`config.mk`:
```
export PLATFORM = ihp-sg13g2
export DESIGN_NAME = dmem_arbiter
export DESIGN_NICKNAME = d
export VERILOG_FILES = /design/src/rtl/dmem_arbiter.sv
export SDC_FILE = /design/constraint.sdc
export NUM_CORES = 1
export LEC_CHECK = 0
export BUFFER_PORTS_ARGS = -buffer_cell sg13g2_buf_2
export CAP_MARGIN = 30
export CORE_ASPECT_RATIO = 1.75
export CORE_MARGIN = 35
export CORE_UTILIZATION = 30
export DETAILED_ROUTE_END_ITERATION = 10
export GPL_TIMING_DRIVEN = 0
export PLACE_DENSITY = 0.67
export SLEW_MARGIN = 20
export SYNTH_ARGS = -nofsm -noshare
export SYNTH_HDL_FRONTEND = slang
export SYNTH_SLANG_ARGS = --single-unit
```
`constraint.sdc`:
```
create_clock -name clk -period 1 [get_ports clk]
set_input_delay 0.05 -clock clk [delete_from_list [all_inputs] [get_ports clk]]
set_output_delay 0.05 -clock clk [all_outputs]
set_load 0.03 [all_outputs]
```
`src/rtl/dmem_arbiter.sv`:
```
// rtl/dmem_arbiter.sv - two-master (core/debug) arbiter for a single data-memory port
module dmem_arbiter #(
  parameter bit PRIO = 1'b0
) (
  input  logic        clk,
  input  logic        reset,
  input  logic        c_req,
  input  logic        c_we,
  input  logic [31:0] c_addr,
  input  logic [31:0] c_wdata,
  input  logic [2:0]  c_func3,
  output logic        c_stall,
  output logic        c_done,
  output logic [31:0] c_rdata,
  input  logic        d_req,
  input  logic        d_we,
  input  logic [31:0] d_addr,
  input  logic [31:0] d_wdata,
  output logic        d_gnt,
  output logic        d_rvalid,
  output logic [31:0] d_rdata,
  output logic        m_en,
  output logic        m_we,
  output logic [31:0] m_addr,
  output logic [31:0] m_wdata,
  output logic [2:0]  m_func3,
  input  logic [31:0] m_rdata
);

  typedef enum logic [1:0] {
    S_IDLE = 2'd0,
    S_ACC  = 2'd1,
    S_WAIT = 2'd2,
    S_DONE = 2'd3
  } state_t;

  // Debug accesses are always full words.
  localparam logic [2:0] FUNC3_WORD = 3'b010;

  state_t      r_state;
  state_t      w_next_state;

  // Owner of the in-flight access: 1 = debug, 0 = core.
  logic        r_owner_dbg;
  // Requester granted most recently: 1 = debug, 0 = core.
  logic        r_last_dbg;

  logic        r_we;
  logic [31:0] r_addr;
  logic [31:0] r_wdata;
  logic [2:0]  r_func3;
  logic [31:0] r_c_rdata;
  logic [31:0] r_d_rdata;

  logic        w_grant_core;
  logic        w_grant_dbg;
  logic        w_m_en;
  logic        w_m_we;
  logic        w_c_done;
  logic        w_d_gnt;
  logic        w_d_rvalid;

  // Next-state, grant decision and per-state port/handshake outputs.
  always_comb begin
    w_next_state = r_state;
    w_grant_core = 1'b0;
    w_grant_dbg  = 1'b0;
    w_m_en       = 1'b0;
    w_m_we       = 1'b0;
    w_c_done     = 1'b0;
    w_d_gnt      = 1'b0;
    w_d_rvalid   = 1'b0;
    case (r_state)
      S_IDLE: begin
        if (c_req && d_req) begin
          // Tie: fixed mode favours the core, round-robin favours whoever lost last time.
          if (PRIO || r_last_dbg) begin
            w_grant_core = 1'b1;
          end else begin
            w_grant_dbg  = 1'b1;
          end
        end else if (c_req) begin
          w_grant_core = 1'b1;
        end else if (d_req) begin
          w_grant_dbg  = 1'b1;
        end
        if (w_grant_core || w_grant_dbg) begin
          w_next_state = S_ACC;
        end
        w_d_gnt = w_grant_dbg;
      end
      S_ACC: begin
        w_m_en       = 1'b1;
        w_m_we       = r_we;
        w_next_state = S_WAIT;
      end
      S_WAIT: begin
        w_next_state = S_DONE;
      end
      S_DONE: begin
        w_c_done     = ~r_owner_dbg;
        w_d_rvalid   = r_owner_dbg & ~r_we;
        w_next_state = S_IDLE;
      end
      default: begin
        w_next_state = S_IDLE;
      end
    endcase
  end

  // State register; reset aborts any in-flight access.
  always_ff @(posedge clk or negedge reset) begin
    if (!reset) begin
      r_state <= S_IDLE;
    end else begin
      r_state <= w_next_state;
    end
  end

  // Capture the winning request and remember who won for round-robin.
  always_ff @(posedge clk or negedge reset) begin
    if (!reset) begin
      r_owner_dbg <= 1'b0;
      r_last_dbg  <= 1'b1;
      r_we        <= 1'b0;
      r_addr      <= 32'h0;
      r_wdata     <= 32'h0;
      r_func3     <= 3'b000;
    end else if (w_grant_core) begin
      r_owner_dbg <= 1'b0;
      r_last_dbg  <= 1'b0;
      r_we        <= c_we;
      r_addr      <= c_addr;
      r_wdata     <= c_wdata;
      r_func3     <= c_func3;
    end else if (w_grant_dbg) begin
      r_owner_dbg <= 1'b1;
      r_last_dbg  <= 1'b1;
      r_we        <= d_we;
      r_addr      <= d_addr;
      r_wdata     <= d_wdata;
      r_func3     <= FUNC3_WORD;
    end
  end

  // Route read data into the owner's register at the end of WAIT; writes leave both untouched.
  always_ff @(posedge clk or negedge reset) begin
    if (!reset) begin
      r_c_rdata <= 32'h0;
      r_d_rdata <= 32'h0;
    end else if (r_state == S_WAIT && !r_we) begin
      if (r_owner_dbg) begin
        r_d_rdata <= m_rdata;
      end else begin
        r_c_rdata <= m_rdata;
      end
    end
  end

  assign m_en     = w_m_en;
  assign m_we     = w_m_we;
  assign m_addr   = r_addr;
  assign m_wdata  = r_wdata;
  assign m_func3  = r_func3;
  assign c_done   = w_c_done;
  assign c_stall  = c_req & ~w_c_done;
  assign c_rdata  = r_c_rdata;
  assign d_gnt    = w_d_gnt;
  assign d_rvalid = w_d_rvalid;
  assign d_rdata  = r_d_rdata;

endmodule

```
`ihp-sg13g2_excerpts/config.mk`:
```
# Some lines of ihp-sg13g2/config.mk
# The design's config.mk overrides what is set with ?=.
export DONT_USE_CELLS += \
sg13g2_lgcp_1 \
sg13g2_sighold \
sg13g2_slgcp_1 \
sg13g2_dfrbp_2
export MIN_ROUTING_LAYER    ?= Metal2
export MAX_ROUTING_LAYER    ?= Metal5
```
`ihp-sg13g2_excerpts/tech.lef`:
```
# Some lines of ihp-sg13g2/lef/sg13g2_tech.lef
LAYER Metal1
  TYPE ROUTING ;
  DIRECTION HORIZONTAL ;
  PITCH 0.42 ;
  WIDTH 0.16 ;
END Metal1
LAYER Metal2
  TYPE ROUTING ;
  DIRECTION VERTICAL ;
  PITCH 0.48 ;
  WIDTH 0.20 ;
END Metal2
LAYER Metal3
  TYPE ROUTING ;
  DIRECTION HORIZONTAL ;
  PITCH 0.42 ;
  WIDTH 0.20 ;
END Metal3
LAYER Metal4
  TYPE ROUTING ;
  DIRECTION VERTICAL ;
  PITCH 0.48 ;
  WIDTH 0.20 ;
END Metal4
LAYER Metal5
  TYPE ROUTING ;
  DIRECTION HORIZONTAL ;
  PITCH 0.42 ;
  WIDTH 0.20 ;
END Metal5
# Some lines of ihp-sg13g2/lef/sg13g2_stdcell.lef
SITE CoreSite
  CLASS CORE ;
  SIZE 0.48 BY 3.78 ;
END CoreSite
```
`ihp-sg13g2_excerpts/setRC.tcl`:
```
# Some lines of ihp-sg13g2/setRC.tcl
# Resistance in kohm and capacitance in pF, per um of wire. Final timing uses extracted values instead.
set_layer_rc -layer Metal2 -resistance 2.53519E-03 -capacitance 1.69121E-04
set_layer_rc -layer Metal3 -resistance 1.54329E-03 -capacitance 1.82832E-04
set_layer_rc -layer Metal4 -resistance 6.31424E-04 -capacitance 1.66454E-04
set_layer_rc -layer Metal5 -resistance 6.84051E-04 -capacitance 8.57431E-05
set_wire_rc -signal -resistance 2.07259E-03 -capacitance 1.73072E-04
set_wire_rc -clock -resistance 2.48603E-03 -capacitance 1.44812E-04
```
`ihp-sg13g2_excerpts/cells.lib`:
```
/* Excerpt of the cell library that the flow read, with its values unchanged. It holds, for a
   selection of cell families, the type with the most instances after synthesis of the first run. It
   also covers part of the worst setup path after layout of the first run. Some of that path's arcs
   have their delay table, with only the index points near the path's slews and loads. Other cells,
   attributes and tables are omitted. */
/* ihp-sg13g2/lib/sg13g2_stdcell_typ_1p20V_25C.lib */
library (sg13g2_stdcell_typ_1p20V_25C) {
  delay_model : table_lookup;
  capacitive_load_unit (1,pf);
  leakage_power_unit : "1pW";
  time_unit : "1ns";
  voltage_unit : "1V";
  nom_temperature : 25;
  nom_voltage : 1.2;
  operating_conditions (sg13g2_stdcell_typ_1p20V_25C) {
    process : 1;
    temperature : 25;
    voltage : 1.2;
  }
  lu_table_template (TIMING_DELAY_7x7ds1) {
    variable_1 : input_net_transition;
    variable_2 : total_output_net_capacitance;
  }
  cell (sg13g2_buf_1) {
    area : 7.2576;
    cell_leakage_power : 110.317;
    pin (X) {
      direction : "output";
      function : "A";
    }
    pin (A) {
      direction : "input";
      capacitance : 0.00226339;
      rise_capacitance : 0.00229273;
      fall_capacitance : 0.00223405;
    }
  }
  cell (sg13g2_buf_16) {
    area : 45.36;
    pin (X) {
      direction : "output";
      function : "A";
      timing () {
        related_pin : "A";
        timing_sense : positive_unate;
        timing_type : combinational;
        cell_fall (TIMING_DELAY_7x7ds1) {
          index_1 ("0.0186, 0.0966");
          index_2 ("0.001, 0.3744");
          values ( \
            "0.0631229, 0.12956", \
            "0.100157, 0.167888" \
          );
        }
      }
    }
    pin (A) {
      direction : "input";
      capacitance : 0.0170499;
      rise_capacitance : 0.0173358;
      fall_capacitance : 0.016764;
    }
  }
  cell (sg13g2_buf_8) {
    area : 23.5872;
    pin (X) {
      direction : "output";
      function : "A";
      timing () {
        related_pin : "A";
        timing_sense : positive_unate;
        timing_type : combinational;
        cell_fall (TIMING_DELAY_7x7ds1) {
          index_1 ("0.0186, 0.0966");
          index_2 ("0.001, 0.1872");
          values ( \
            "0.0630408, 0.128584", \
            "0.100198, 0.166951" \
          );
        }
      }
    }
    pin (A) {
      direction : "input";
      capacitance : 0.00856578;
      rise_capacitance : 0.00870885;
      fall_capacitance : 0.00842272;
    }
  }
  cell (sg13g2_dfrbpq_1) {
    area : 48.9888;
    cell_leakage_power : 510.516;
    pin (Q) {
      direction : "output";
      function : "IQ";
    }
    pin (CLK) {
      direction : "input";
      capacitance : 0.00276968;
      rise_capacitance : 0.00296935;
      fall_capacitance : 0.00253673;
    }
    pin (D) {
      direction : "input";
      capacitance : 0.00141962;
      rise_capacitance : 0.00140953;
      fall_capacitance : 0.00142972;
    }
    pin (RESET_B) {
      direction : "input";
      capacitance : 0.00508666;
      rise_capacitance : 0.00509659;
      fall_capacitance : 0.00507838;
    }
    ff (IQ,IQN) {
      clear : "RESET_B'";
      clocked_on : "CLK";
      next_state : "D";
    }
  }
  cell (sg13g2_dfrbpq_2) {
    area : 50.8032;
    pin (Q) {
      direction : "output";
      function : "IQ";
      timing () {
        related_pin : "CLK";
        timing_sense : non_unate;
        timing_type : rising_edge;
        cell_fall (TIMING_DELAY_7x7ds1) {
          index_1 ("0.0186, 0.0966");
          index_2 ("0.001, 0.0468, 0.078");
          values ( \
            "0.166796, 0.229169, 0.264228", \
            "0.204373, 0.266674, 0.301771" \
          );
        }
      }
    }
    pin (CLK) {
      direction : "input";
      capacitance : 0.00277906;
      rise_capacitance : 0.00297907;
      fall_capacitance : 0.00254571;
    }
    pin (D) {
      direction : "input";
      capacitance : 0.00142328;
      rise_capacitance : 0.00141333;
      fall_capacitance : 0.00143324;
    }
    pin (RESET_B) {
      direction : "input";
      capacitance : 0.00513072;
      rise_capacitance : 0.00514108;
      fall_capacitance : 0.00512209;
    }
    ff (IQ,IQN) {
      clear : "RESET_B'";
      clocked_on : "CLK";
      next_state : "D";
    }
  }
  cell (sg13g2_mux2_1) {
    area : 18.144;
    cell_leakage_power : 246.339;
    pin (X) {
      direction : "output";
      function : "(!S*A0)+(S*A1)";
    }
    pin (A0) {
      direction : "input";
      capacitance : 0.00278055;
      rise_capacitance : 0.00282301;
      fall_capacitance : 0.00273808;
    }
    pin (A1) {
      direction : "input";
      capacitance : 0.00288461;
      rise_capacitance : 0.0029269;
      fall_capacitance : 0.00284232;
    }
    pin (S) {
      direction : "input";
      capacitance : 0.00505031;
      rise_capacitance : 0.00509659;
      fall_capacitance : 0.00500403;
    }
  }
  cell (sg13g2_nand3_1) {
    area : 9.072;
    pin (Y) {
      direction : "output";
      function : "!(A*B*C)";
      timing () {
        related_pin : "B";
        timing_sense : negative_unate;
        timing_type : combinational;
        cell_fall (TIMING_DELAY_7x7ds1) {
          index_1 ("0.0966, 0.174");
          index_2 ("0.001, 0.0234");
          values ( \
            "0.0793009, 0.223065", \
            "0.0964369, 0.254611" \
          );
        }
      }
    }
    pin (A) {
      direction : "input";
      capacitance : 0.00287977;
      rise_capacitance : 0.00291574;
      fall_capacitance : 0.0028438;
    }
    pin (B) {
      direction : "input";
      capacitance : 0.00300949;
      rise_capacitance : 0.00311491;
      fall_capacitance : 0.00290407;
    }
    pin (C) {
      direction : "input";
      capacitance : 0.00297917;
      rise_capacitance : 0.00310025;
      fall_capacitance : 0.00285809;
    }
  }
  cell (sg13g2_nand4_1) {
    area : 10.8864;
    cell_leakage_power : 91.5718;
    pin (Y) {
      direction : "output";
      function : "!(A*B*C*D)";
    }
    pin (A) {
      direction : "input";
      capacitance : 0.00287103;
      rise_capacitance : 0.00290247;
      fall_capacitance : 0.00283958;
    }
    pin (B) {
      direction : "input";
      capacitance : 0.00301034;
      rise_capacitance : 0.00310698;
      fall_capacitance : 0.00291369;
    }
    pin (C) {
      direction : "input";
      capacitance : 0.00302907;
      rise_capacitance : 0.00313842;
      fall_capacitance : 0.00291972;
    }
    pin (D) {
      direction : "input";
      capacitance : 0.00299934;
      rise_capacitance : 0.00312127;
      fall_capacitance : 0.00287742;
    }
  }
  cell (sg13g2_o21ai_1) {
    area : 9.072;
    cell_leakage_power : 126.64;
    pin (Y) {
      direction : "output";
      function : "!((A1+A2)*B1)";
      timing () {
        related_pin : "A2";
        timing_sense : negative_unate;
        timing_type : combinational;
        cell_rise (TIMING_DELAY_7x7ds1) {
          index_1 ("0.0186, 0.0966, 0.174");
          index_2 ("0.001, 0.0234");
          values ( \
            "0.0584838, 0.216364", \
            "0.0878974, 0.251992", \
            "0.108542, 0.286795" \
          );
        }
      }
    }
    pin (A1) {
      direction : "input";
      capacitance : 0.00337155;
      rise_capacitance : 0.00346418;
      fall_capacitance : 0.00327892;
    }
    pin (A2) {
      direction : "input";
      capacitance : 0.0033406;
      rise_capacitance : 0.00352754;
      fall_capacitance : 0.00315366;
    }
    pin (B1) {
      direction : "input";
      capacitance : 0.00320963;
      rise_capacitance : 0.00329962;
      fall_capacitance : 0.00311964;
    }
  }
  cell (sg13g2_or2_2) {
    area : 10.8864;
    pin (X) {
      direction : "output";
      function : "(A+B)";
      timing () {
        related_pin : "A";
        timing_sense : positive_unate;
        timing_type : combinational;
        cell_fall (TIMING_DELAY_7x7ds1) {
          index_1 ("0.0186, 0.0966");
          index_2 ("0.001, 0.0468");
          values ( \
            "0.120569, 0.199018", \
            "0.151225, 0.230196" \
          );
        }
      }
    }
    pin (A) {
      direction : "input";
      capacitance : 0.00245609;
      rise_capacitance : 0.00244437;
      fall_capacitance : 0.00246782;
    }
    pin (B) {
      direction : "input";
      capacitance : 0.00228363;
      rise_capacitance : 0.00233603;
      fall_capacitance : 0.00223122;
    }
  }
}
```
# [Word-level counts from Yosys, hierarchy flattened]
# Cells that the tools add are included.
[totals] ff_bits=136 in_bits=169 out_inout_bits=137
[op_classes] n_eq_ne=4 muxes=27 bitwise_logic=5 n_reduce_logical=8
[ops] cell="2-to-1 mux 32 bit" n=4
[ops] cell="2-to-1 mux 1 bit" n=19
[ops] cell="one-hot mux 2 bit (4 select lines)" n=1
[ops] cell="2-to-1 mux 3 bit" n=2
[ops] cell="== test 2 bit (second input constant)" n=2
[ops] cell="AND reduction 2 bit" n=2
[ops] cell="inverter 1 bit" n=3
[ops] cell="AND 1 bit" n=2
[ops] cell="== test 2 x 1 -> 1 bit (second input constant)" n=1
[ops] cell="logical AND 1 bit" n=2
[ops] cell="logical NOT 2 bit" n=1
[ops] cell="2-to-1 mux 2 bit" n=1
[ops] cell="inequality test 2 bit (second input constant)" n=1
[ops] cell="nonzero test 2 bit" n=1
[ops] cell="logical NOT 1 bit" n=1
[ops] cell="logical OR 1 bit" n=1

# [Depth between registers and ports, before layout]
# Gate-level depths: netlist of the first run.
[logic_depth] ltp_word=7 depth_mapped=7 depth_no_buf=3

# [Worst setup path after synthesis of the first run]
# Ideal clock, no wire load.
[synth_timing] path_type="register -> register" start="reg r_state[0]" end="reg r_c_rdata[10], in the netlist c_rdata[10]" arrival_ns=0.930 t_required_ns=0.878 slack_ns=-0.052 stages_incl_launch_ff=5 n_path_buf=2 synth_period_minus_slack_ns=1.052 path_cell_list="dfrbpq_1 buf_16 nor4_2 buf_8 mux2_1"
[synth_between] elab_chain_len=3
[synth_lines] element="start: declaration" line="40" source="state_t r_state;"
[synth_lines] element="start signal: assignment" line="116" source="r_state <= w_next_state;"
[synth_lines] element="== test 2 bit" line="151" source="end else if (r_state == S_WAIT && !r_we) begin"
[synth_lines] element="logical AND 1 bit" line="151"
[synth_lines] element="AND reduction 2 bit (no source line)"
[synth_lines] element="end signal: assignment" line="155" source="r_c_rdata <= m_rdata;"
[synth_lines] element="end: declaration" line="52" source="logic [31:0] r_c_rdata;"
# Every way passes these cells.
# A chain may end at the register's enable or synchronous reset.

# [Worst setup path after layout of the first run]
[layout_timing] start="reg r_state[0]" end="reg r_wdata[13], in the netlist m_wdata[13]"
[layout_between] elab_chain_len=3
[layout_lines] element="logical NOT 2 bit (*)" line="73" source="case (r_state)"
[layout_lines] element="2-to-1 mux 1 bit" line="73"
[layout_lines] element="2-to-1 mux 32 bit / nonzero test 2 bit (equally long branches)"
[layout_lines] element="end signal: assignment" line="134" source="r_wdata <= c_wdata;"
[layout_lines] element="end signal: assignment" line="141" source="r_wdata <= d_wdata;"
[layout_lines] element="end: declaration" line="50" source="logic [31:0] r_wdata;"
# Mark *: on every way between the ends. The rest lies on a longest branch, timed or not.

# [Use of the excerpt's cells after synthesis of the first run]
[synth_cells_by_type] lib_cell="dfrbpq_1" n=136 total_area_um2=6662.5
[synth_cells_by_type] lib_cell="nand4_1" n=130 total_area_um2=1415.2
[synth_cells_by_type] lib_cell="o21ai_1" n=69 total_area_um2=626.0
[synth_cells_by_type] lib_cell="nand3_1" n=67 total_area_um2=607.8
[synth_cells_by_type] lib_cell="mux2_1" n=62 total_area_um2=1124.9
[synth_cells_by_type] lib_cell="buf_1" n=32 total_area_um2=232.2
[synth_cells_by_type] lib_cell="buf_8" n=3 total_area_um2=70.8
[synth_cells_by_type] lib_cell="buf_16" n=1 total_area_um2=45.4
[synth_cells_by_type] lib_cell="or2_2" n=1 total_area_um2=10.9
[synth_cells_by_type] lib_cell="other types (17)" n=60 total_area_um2=604.2
[synth_cells_by_type] lib_cell="all cells" n=561 total_area_um2=11399.8

# [Slew, load and delay along the final worst setup path of the first run]
# Extracted parasitics: loads include the wires, and delays are computed at the effective capacitance, not at the whole load.
[layout_path_start] path_type="register -> register" launch_clock_arrival_ns=0.3697
[layout_path_arcs] lib_cell="dfrbpq_2" arc="CLK to Q" edge_in_out="rise to fall" input_wire_delay_ns=0.0000 in_slew_ns=0.0232 fanout=3 load_pF=0.0196 cell_delay_ns=0.1942
[layout_path_arcs] lib_cell="buf_8" arc="A to X" edge_in_out="fall to fall" input_wire_delay_ns=0.0002 in_slew_ns=0.0427 fanout=2 load_pF=0.0221 cell_delay_ns=0.0819
[layout_path_arcs] lib_cell="or2_2" arc="A to X" edge_in_out="fall to fall" input_wire_delay_ns=0.0000 in_slew_ns=0.0242 fanout=2 load_pF=0.0252 cell_delay_ns=0.1639
[layout_path_arcs] lib_cell="buf_8" arc="A to X" edge_in_out="fall to fall" input_wire_delay_ns=0.0006 in_slew_ns=0.0652 fanout=1 load_pF=0.0182 cell_delay_ns=0.0914
[layout_path_arcs] lib_cell="buf_16" arc="A to X" edge_in_out="fall to fall" input_wire_delay_ns=0.0001 in_slew_ns=0.0238 fanout=5 load_pF=0.0801 cell_delay_ns=0.0794
[layout_path_arcs] lib_cell="buf_16" arc="A to X" edge_in_out="fall to fall" input_wire_delay_ns=0.0001 in_slew_ns=0.0299 fanout=2 load_pF=0.0380 cell_delay_ns=0.0750
[layout_path_arcs] lib_cell="buf_16" arc="A to X" edge_in_out="fall to fall" input_wire_delay_ns=0.0005 in_slew_ns=0.0231 fanout=8 load_pF=0.0476 cell_delay_ns=0.0733
[layout_path_arcs] lib_cell="o21ai_1" arc="A2 to Y" edge_in_out="fall to rise" input_wire_delay_ns=0.0004 in_slew_ns=0.0245 fanout=1 load_pF=0.0107 cell_delay_ns=0.1290
[layout_path_arcs] lib_cell="nand3_1" arc="B to Y" edge_in_out="rise to fall" input_wire_delay_ns=0.0002 in_slew_ns=0.1430 fanout=1 load_pF=0.0102 cell_delay_ns=0.1523
[layout_path_end] arrival_ns=1.4125 t_required_ns=1.2258 slack_ns=-0.1867

==> summary.md, run 1 <==
| Metric | Value |
|---|---|
| Final min period | 1187 ps |
| Crit path kind | reg2reg |
| Largest net degree at the start of global routing | 17 |
| Reg2reg start | r_state[0] |
| Hold_sp | d_req |
| Dpl ws | -585.1 ps |
| Failing checks | max-fanout violations, negative setup slack |
| Worst EP arrival | 1410 ps |
| Via density | 6.447 |
| Critical Path RT | 1230 ps |
| Post-Syn Area per Cell | 20.32 sq um |
| Initial antenna violation count | 0 |
| DR vias | 7904 |
| Period utilisation layout | 118.7% |
| Cell Area, Placed | 0.01478 sq mm |
| Main combinational cell family by area after synthesis | simple AND/OR/NAND/NOR gates |
| Synth-to-layout area growth | 92.04% |
| Nets | 1388 |
| Sequential area share after synthesis | 58.44% |
| First-pass iteration count of the detailed router | 5 |
| Worst setup EP type | flip-flop |
| Core area | 0.03720 sq mm |
| Worst IR drop on VDD | 0.03783 V |
| Simple logic cell fraction of the synthesized area | 19.10% |
| Max_slew headroom | 89.38% |
| WHS Endpoint | m_addr[1] |
| Synth top area share | 58.44% |
| Die ar. | 0.07127 sq mm |
| Clk slew on worst S/H paths | 30 ps |
| Status | finished, violations left |
| Non-Filler Instances | 1226 |
| Port Buffers | 303 |
| Layout fillers | 1714 |
| Drc violations | 0 |
| Syn_nets | 730 |
| Final instance area | 0.02189 sq mm |
| Die W | 217.4 microns |
| Drt wl/cell | 41.99 microns |
| RePlAce Congestion | 0.5742 |
| Final setup margin | -186.7 ps |
| Skew-Pair Late Insertion Delay | 370 ps |
| Most frequent cells in the layout | buf_2, dlygate4sd3_1, dfrbpq_1 |
| Synth warnings | 1 |
| Distinct cells, synth | 26 |
| Max clock buf depth | 3 |
| DR iter-0 viols | 621 |
| Power Dens Cells | 1579 mW/mm^2 |
| XOR/XNOR Fraction of Synth Area | 0.1273% |
| Vias in the first global route | 7960 |
| Min-delay worst type | in2reg |
| Fmax | 842.6 MHz |
| Clock skew | 10.01 ps |
| Startpoint Class | flip-flop |
| DRT antenna net count | 0 |
| Max-fanout violation count | 1 |
| Synth Cell Area | 0.01140 sq mm |
| R2R setup slack | -190 ps |
| Pleak | 1.253 uW |
| Worst hold stages | 4 |
| Least-Margin Pin Slew | 266.3 ps |
| Reg2Reg Depth | 8 |
| Commonest non-fill, non-tap cell in the layout | buf_2 |
| # IOs | 306 |
| H-tree Lvls | 5 |
| GRT Residual Overflow | 0 |
| RSZ-0062 raised after global routing | true |
| Mux share of post-synthesis cell area | 10.22% |
| CTS sink cnt | 136 |
| Post-synthesis compound-gate area fraction | 5.889% |
| # rows | 67 |
| CTS tree | built |
| Die height | 327.9 microns |
| CTS Buf Count | 49 |
| WL final | 51480 microns |
| Max-cap viol count | 0 |
| Share of layout cells above drive strength 1 | 40.05% |
| FF-to-FF End | m_wdata[13] |
| Total track usage | 9.135% |
| Starting Density | 30.65% |
| Fin. Hold Viols | 0 |
| Setup violators final | 133 |
| DP HPWL | 36700 microns |
| Register bit count reported by yosys | 136 |
| First-pass GRT wire length | 70520 microns |
| Dpl cells | 950 |
| ANT cells | 0 |
| Mapped Cells | 561 |
| Taps Inserted | 0 |
| Synth top area cells | dfrbpq_1, nand4_1, mux2_1 |
| Crit-path max FO | 8 |
| Root Driver | buf_8 |
| Max Transition Viols Final | 0 |
| Yosys top cell by area | dfrbpq_1 |
-- metrics by stage --
| step | hold WS [ps] | total power, uW | TNS [ps] | util, % |
|---|---|---|---|---|
| 3_3_place_gp | 217.7 | 21730 | -153020 | 38.05 |
| 2_1_floorplan | 146.9 | 17810 | -988.4 | - |
| 3_5_place_dp | 219.0 | 22240 | -74470 | 39.72 |
| 4_1_cts | 1.985 | 33170 | -8672 | 57.12 |
| 5_1_grt | 10.96 | 35860 | -18890 | 58.85 |
| 6_report | 49.25 | 34570 | -9669 | 58.85 |
-- timing repair --
| action | in CTS | in global routing |
|---|---|---|
| gates resized for setup | 213 | 67 |
| hold buffers | 166 | 0 |
| hold endpoints to repair | 132 | 0 |
| setup endpoints to repair | 152 | 137 |
| pin swaps | 80 | 95 |
| setup buffers | 46 | 32 |
-- cell usage after synthesis, drive strengths merged --
master / n
a21o: 2
a21oi: 1
a22oi: 1
and2: 1
and3: 3
buf: 69
dfrbpq: 136
inv: 6
mux2: 64
nand2: 1
nand2b: 2
nand3: 67
nand4: 130
nor2: 3
nor2b: 2
nor3: 1
nor4: 1
o21ai: 69
or2: 1
xor2: 1
-- critical path, cell delays in order, from the launching register on --
cell and delay (ps):
dfrbpq_2 190, buf_8 80, or2_2 160, buf_8 90, buf_16 80, buf_16 70
buf_16 70, o21ai_1 130, nand3_1 150
-- where the power goes --
group | total [uW] | internal, uW | switching [uW]
Sequential | 12100 | 11100 | 967
Clock | 6860 | 4770 | 2080
Combinational | 15700 | 8230 | 7440
Total | 34600 | 24100 | 10500
-- flip-flops by register name, summed over array words and instances (netlist names) --
register,count
r_owner_dbg,1
m_wdata,32
r_last_dbg,1
m_func3,3
m_addr,32
r_state,2
c_rdata,32
d_rdata,32
r_we,1
-- worst max path at each step --
stage / start / endpoint / slack (ps)
after floorplan: r_state[0] / c_rdata[10] / -30
after global placement: reset / c_rdata[17] / -1050
after detailed placement: r_state[0] / m_addr[6] / -590
after CTS: r_state[1] / d_gnt / -180
after global routing: r_state[1] / d_rdata[30] / -260
final: r_state[0] / m_wdata[13] / -190
-- cell families after synthesis --
kind of cell	Yosys count
AND/OR/NAND/NOR	212
flip-flops	136
AO/OA/AOI/OAI	73
buffers and inverters	75
multiplexers	64
XOR/XNOR	1
-- final cells by class --
class | instances | area [sq um] | share of cell area, %
sequential | 136 | 6668 | 30.46
clock buffer | 50 | 1511 | 6.904
multi-input combinational | 350 | 4052 | 18.51
buffer | 59 | 1071 | 4.890
inverter | 6 | 47.17 | 0.2155
clock inverter | 8 | 43.55 | 0.1989
timing repair buffer | 617 | 8500 | 38.83
-- per-layer routing --
metal	GRT usage [%]	routed length (microns)	vias to the layer above
Metal2	23.66	26340	3823
Metal5	0	11	-
Metal1	-	-	3579
Metal4	1.331	4611	4
Metal3	12.86	20510	498
Note: power is estimated with default switching activity, not from simulation.
==> inputs of run 2 (changes only) <==
GPL_TIMING_DRIVEN = unset   (was 0)
PLACE_DENSITY = unset   (was 0.67)
PLACE_DENSITY_LB_ADDON = 0.1   (was unset)
==> run 2 against run 1 <==
Effect of this change:
- the flow still finishes with violations (max-fanout violations, negative setup slack)
- combinational power fell by 24%
- global-route usage shrank 1.2 points
- via count decreased by 11%
- critical path type is now reg2out
- largest cell class unchanged
- largest power group is now sequential cells
==> summary.md, run 2 (synthesized netlist as in run 1, its figures left out) <==
| Metric | Value |
|---|---|
| Metal4 Wirelength | 971 microns (was 4611 microns) |
| Fmax | 924.2 MHz (was 842.6 MHz) |
| Synth-to-layout area growth | 76.16% (was 92.04%) |
| Max_slew headroom | 91.24% (was 89.38%) |
| Nets | 1350 (was 1388) |
| DP HPWL | 34730 microns (was 36700 microns) |
| Min-delay worst type | in2reg (unchanged) |
| Worst IR drop on VDD | 0.01349 V (was 0.03783 V) |
| Sequential Power Share | 39.2% (was 34.9%) |
| DR iter-0 viols | 321 (was 621) |
| Die ar. | 0.07127 sq mm (unchanged) |
| Startpoint Class | flip-flop (unchanged) |
| First-pass iteration count of the detailed router | 4 (was 5) |
| Period utilisation layout | 108.2% (was 118.7%) |
| CTS tree | built (unchanged) |
| Sw power | 9435 uW (was 10480 uW) |
| Hold Worst Slack | 64.93 ps (was 49.25 ps) |
| Total track usage | 7.943% (was 9.135%) |
| Clock power share | 22.0% (was 19.8%) |
| Commonest non-fill, non-tap cell in the layout | buf_2 (unchanged) |
| Setup violators final | 56 (was 133) |
| Skew-Pair Late Insertion Delay | 370 ps (about the same) |
| DR vias | 7041 (was 7904) |
| Critical path's largest stage delay | 200 ps (was 190 ps) |
| Power Dens Cells | 1537 mW/mm^2 (was 1579 mW/mm^2) |
| R2R setup slack | -80 ps (was -190 ps) |
| CP max-delay cell | dfrbpq_2 (unchanged) |
| Routed Metal2 length | 21890 microns (was 26340 microns) |
| Sw Share | 30.58% (was 30.32%) |
| Worst EP arrival | 1030 ps (was 1410 ps) |
| Core area | 0.03720 sq mm (unchanged) |
| Least-Margin Pin Slew | 219.6 ps (was 266.3 ps) |
| Root Driver | buf_8 (unchanged) |
| Drc violations | 0 (unchanged) |
| Port Buffers | 305 (was 303) |
| Starting Density | 30.65% (unchanged) |
| Clk slew on worst S/H paths | 20 ps (was 30 ps) |
| Pleak | 1.283 uW (was 1.253 uW) |
| Design Power | 30860 uW (was 34570 uW) |
| Largest net degree at the start of global routing | 17 (unchanged) |
| Max-fanout violation count | 1 (unchanged) |
| Crit path kind | reg2out (was reg2reg) |
| First-pass GRT wire length | 62070 microns (was 70520 microns) |
| Metal3 WL post-DR | 20740 microns (was 20510 microns) |
| Max Transition Viols Final | 0 (unchanged) |
| Logic pwr share | 38.8% (was 45.3%) |
| CTS Buf Count | 49 (unchanged) |
| Initial antenna violation count | 0 (unchanged) |
| Vias in the first global route | 7660 (was 7960) |
| CTS sink cnt | 136 (unchanged) |
| Crit-path cells | nor2_2 > buf_8 > buf_16 > and3_2 > buf_8 (was buf_8 > or2_2 > buf_8 > buf_16 > buf_16 > buf_16 > o21ai_1 > nand3_1) |
| Fin. Hold Viols | 0 (unchanged) |
| RePlAce Congestion | 0.5949 (was 0.5742) |
| WL final | 43600 microns (was 51480 microns) |
| # rows | 67 (unchanged) |
| Cell-internal power | 21420 uW (was 24090 uW) |
| Most frequent cells in the layout | buf_2, dlygate4sd3_1, dfrbpq_1 (unchanged) |
| Worst hold stages | 4 (unchanged) |
| Die W | 217.4 microns (unchanged) |
| Clock skew | 2.690 ps (was 10.01 ps) |
| Drt wl/cell | 36.70 microns (was 41.99 microns) |
| H-tree Lvls | 5 (unchanged) |
| Critical Path RT | 950 ps (was 1230 ps) |
| Status | finished, violations left (unchanged) |
| Die height | 327.9 microns (unchanged) |
| Reg2Reg Depth | 7 (was 8) |
| Post-Route Utilization | 53.99% (was 58.85%) |
| Crit-path max FO | 4 (was 8) |
| Final min period | 1082 ps (was 1187 ps) |
| GRT Residual Overflow | 0 (unchanged) |
| Max clock buf depth | 3 (unchanged) |
| RSZ-0062 raised after global routing | true (unchanged) |
| Worst setup EP type | primary output (was flip-flop) |
| Failing checks | max-fanout violations, negative setup slack (unchanged) |
| CP most frequent cell | buf_8 (was buf_16) |
| Share of layout cells above drive strength 1 | 38.97% (was 40.05%) |
| Max-cap viol count | 0 (unchanged) |
| Final setup margin | -81.98 ps (was -186.7 ps) |
| Via density | 5.927 (was 6.447) |
| ANT cells | 0 (unchanged) |
| Taps Inserted | 0 (unchanged) |
| # IOs | 306 (unchanged) |
| DRT antenna net count | 0 (unchanged) |
-- run 2: changes by cell type in the layout (fill, tap and decap cells not counted), moves of 3 or more --
| cell | previous run | this run |
|---|---|---|
| buf_2 | 327 | 339 |
| buf_8 | 82 | 77 |
| buf_1 | 83 | 74 |
| buf_16 | 61 | 22 |
| buf_4 | 7 | 10 |
-- run 2: power groups by stage --
stage	Sequential (uW)	Combinational, uW	Clock (uW)
finish	12100	12000	6780
global placement	12100	10800	0
floorplan	14200	3600	0
CTS	12100	11600	6870
global route	12300	12800	7130
detailed placement	12100	10900	0
-- run 2: what timing repair did --
item | CTS | global route
pin swaps | 7 | 47
setup buffers | 7 | 8
hold buffers | 166 | 0
setup endpoints to repair | 24 | 129
resized for setup | 23 | 32
hold endpoints to repair | 135 | 0
-- run 2: area by class of cell --
type | count | area (sq um)
Clock buffer | 50 | 1511
Fill cell | 1986 | 17120
Timing Repair Buffer | 638 | 7771
Sequential cell | 136 | 6668
Inverter | 6 | 36.29
Clock inverter | 8 | 43.55
Multi-Input combinational cell | 350 | 4052
-- run 2: final timing paths --
kind	startpoint	endpoint
max	r_state[0]	d_gnt
max reg2reg	r_state[0]	m_wdata[23]
min	d_req	m_addr[27]
min reg2reg	m_func3[0]	m_func3[0]
min in group asynchronous	reset	m_wdata[5]
max in group asynchronous	reset	c_rdata[24]
-- run 2: critical path, delay by kind of cell (launching register included) --
| family | cells | cell delay (ps) |
|---|---|---|
| and+or+nand+nor | 2 | 220 |
| DFF | 1 | 200 |
| buffers and inverters | 3 | 240 |
-- run 2: layer usage --
metal   GRT usage, %  vias up  part of all wire, %
Metal4        0.1029        0                  2.2
Metal3         13.37      153                   48
Metal2         18.84     3385                   50
Metal1             -     3503                    -
Metal5             0        -                    0
-- run 2: metrics by stage --
step	setup TNS [ps]	worst slack, ps	instances	cell area, sq um
2_1_floorplan	-988.4	-32.95	561	11400
3_3_place_gp	-8.137	-6.045	949	15340
3_5_place_dp	-416.7	-66.98	949	15340
4_1_cts	-2644	-116.0	1180	19780
5_1_grt	-6982	-156.1	1188	20080
6_report	-1787	-81.98	1188	20080
==> inputs of run 3 (changes only) <==
BUFFER_PORTS_ARGS = -buffer_cell sg13g2_buf_4   (was -buffer_cell sg13g2_buf_2)
clock period = 1.3 ns   (was 1 ns; I/O delays follow)
==> run 3 against run 2 <==
Effect of this change:
- critical endpoint is now m_func3[1]
- largest power group unchanged
- sequential share of layout area is 0.87 points lower
- first-iteration DRC count is 24% higher
- the flow finishes with violations (max-fanout violations)
- routed wire length is 1.7% lower
- critical path depth is 1 higher
- die area stayed put
==> summary.md, run 3 (synthesized netlist as in run 1, its figures left out) <==
| Metric | Value |
|---|---|
| Reg2reg start | r_state[0] (unchanged) |
| Synth-to-layout area growth | 80.82% (was 76.16%) |
| Startpoint Class | flip-flop (unchanged) |
| Drt wl/cell | 37.09 microns (was 36.70 microns) |
| Failing checks | max-fanout violations (was max-fanout violations, negative setup slack) |
| Final instance area | 0.02061 sq mm (was 0.02008 sq mm) |
| Largest net degree at the start of global routing | 17 (unchanged) |
| Period utilisation layout | 93.59% |
| Final min period | 1217 ps |
| Max-cap viol count | 0 (unchanged) |
| RePlAce Congestion | 0.5938 (was 0.5949) |
| Clk slew on worst S/H paths | 30 ps (was 20 ps) |
| Max-fanout violation count | 1 (unchanged) |
| Crit path kind | reg2reg (was reg2out) |
| Clock skew | 8.489 ps (was 2.690 ps) |
| First-pass iteration count of the detailed router | 5 (was 4) |
| Design Power | 23370 uW (was 30860 uW) |
| Root Driver | buf_8 (unchanged) |
| Max clock buf depth | 3 (unchanged) |
| FF-to-FF End | m_func3[1] (was m_wdata[23]) |
| Commonest non-fill, non-tap cell in the layout | buf_4 (was buf_2) |
| Worst IR drop on VDD | 0.009600 V (was 0.01349 V) |
| Cell Area, Placed | 0.01631 sq mm (was 0.01534 sq mm) |
| RSZ-0062 raised after global routing | false (was true) |
| Least-Margin Pin Slew | 253.4 ps (was 219.6 ps) |
| Dpl cells | 931 (was 949) |
| # IOs | 306 (unchanged) |
| Port Buffers | 305 (unchanged) |
| Fmax | 821.9 MHz |
| Setup violators final | 0 (was 56) |
| Vias in the first global route | 7461 (was 7660) |
| End point of the critical path | m_func3[1] (was d_gnt) |
| R2R setup slack | 80 ps (was -80 ps) |
| Max Transition Viols Final | 0 (unchanged) |
| Starting Density | 30.65% (unchanged) |
| Total track usage | 7.885% (was 7.943%) |
| Share of layout cells above drive strength 1 | 34.29% (was 38.97%) |
| Taps Inserted | 0 (unchanged) |
| CTS Buf Count | 49 (unchanged) |
| Min-delay worst type | in2async (was in2reg) |
| CP max-delay cell | dlygate4sd3_1 (was dfrbpq_2) |
| CTS tree | built (unchanged) |
| Power Dens Cells | 1134 mW/mm^2 (was 1537 mW/mm^2) |
| Worst setup EP type | flip-flop (was primary output) |
| DR vias | 6923 (was 7041) |
| Non-Filler Instances | 1155 (was 1188) |
| First-pass GRT wire length | 61600 microns (was 62070 microns) |
| Critical Path RT | 1540 ps (was 950 ps) |
| Pleak | 1.268 uW (was 1.283 uW) |
| Crit-path cells | nor2_2 > buf_8 > buf_2 > and3_1 > a22oi_1 > dlygate4sd3_1 (was nor2_2 > buf_8 > buf_16 > and3_2 > buf_8) |
| Reg2Reg Depth | 6 (was 7) |
| Die ar. | 0.07127 sq mm (unchanged) |
| Core area | 0.03720 sq mm (unchanged) |
| DP HPWL | 34160 microns (was 34730 microns) |
| Worst EP arrival | 1460 ps (was 1030 ps) |
| Status | finished, violations left (unchanged) |
| Most frequent cells in the layout | buf_4, dlygate4sd3_1, dfrbpq_1 (was buf_2, dlygate4sd3_1, dfrbpq_1) |
| Die height | 327.9 microns (unchanged) |
| DR iter-0 viols | 399 (was 321) |
| Skew-Pair Late Insertion Delay | 370 ps (about the same) |
| WL final | 42840 microns (was 43600 microns) |
| DRT antenna net count | 0 (unchanged) |
| Crit-path max FO | 7 (was 4) |
| Dpl ws | 186.6 ps (was -66.98 ps) |
| Fin. Hold Viols | 0 (unchanged) |
| Drc violations | 0 (unchanged) |
| Post-CTS setup repair buffer count | 0 (was 7) |
| Die W | 217.4 microns (unchanged) |
| Initial antenna violation count | 0 (unchanged) |
| Final setup margin | 83.35 ps (was -81.98 ps) |
| ANT cells | 0 (unchanged) |
| GRT Residual Overflow | 0 (unchanged) |
| Via density | 5.994 (was 5.927) |
| Setup tns final | 0 ps (was -1787 ps) |
| CP Launch Point | r_state[0] (unchanged) |
| Nets | 1318 (was 1350) |
| H-tree Lvls | 5 (unchanged) |
| Max_slew headroom | 89.89% (was 91.24%) |
| CTS sink cnt | 136 (unchanged) |
| Critical path's largest stage delay | 380 ps (was 200 ps) |
| # rows | 67 (unchanged) |
==> run 3: metrics by stage <==
step	util (%)	hold slack [ps]
5_1_grt	55.41	0.9745
3_5_place_dp	43.84	245.8
3_3_place_gp	43.84	235.7
4_1_cts	55.35	1.976
2_1_floorplan	-	161.9
6_report	55.41	11.43
==> run 3: repair_timing <==
item / 4_1_cts / 5_1_grt
hold buffers: 167 / 0
gates resized for setup: 2 / 5
endpoints found under the setup margin: 1 / 4
endpoints found under the hold margin: 133 / 0
==> run 3: cell type report <==
cell class                 count  area, sq um
inverter                       6        34.47
multi-input combinational    350         4039
sequential                   136         6666
clock buffer                  49         1504
clock inverter                 8        43.55
fill                        1917        16590
timing repair buffer         606         8326
==> run 3: how the worst min path moves through the flow <==
stage / startpoint / endpoint / slack (ps) / cells past startpoint
2_1_floorplan: reset / c_rdata[0] / 160 / 0
3_3_place_gp: c_func3[1] / m_func3[1] / 240 / 3
3_5_place_dp: c_func3[0] / m_func3[0] / 250 / 3
4_1_cts: d_req / r_owner_dbg / 2 / 3
5_1_grt: d_req / r_owner_dbg / 1 / 3
6_report: reset / m_addr[8] / 10 / 2
==> run 3: metal layers <==
layer	share of wire (%)	routed length (microns)	GRT usage, %
Metal4	2.5	1091	0.1271
Metal3	48	20370	13.09
Metal5	0	0	0
Metal2	50	21380	18.91
==> run 3: worst max-delay path: cells and delay by family (launching register included) <==
| kind | cells | cell delay [ps] |
|---|---|---|
| buf+inv | 3 | 600 |
| simple gates | 2 | 220 |
| flops | 1 | 210 |
| compound gates | 1 | 60 |
==> run 3: power by group <==
group / switching (uW) / internal [uW]
clock network: 1560 / 3660
registers: 838 / 8530
logic: 4670 / 4110
total: 7060 / 16300
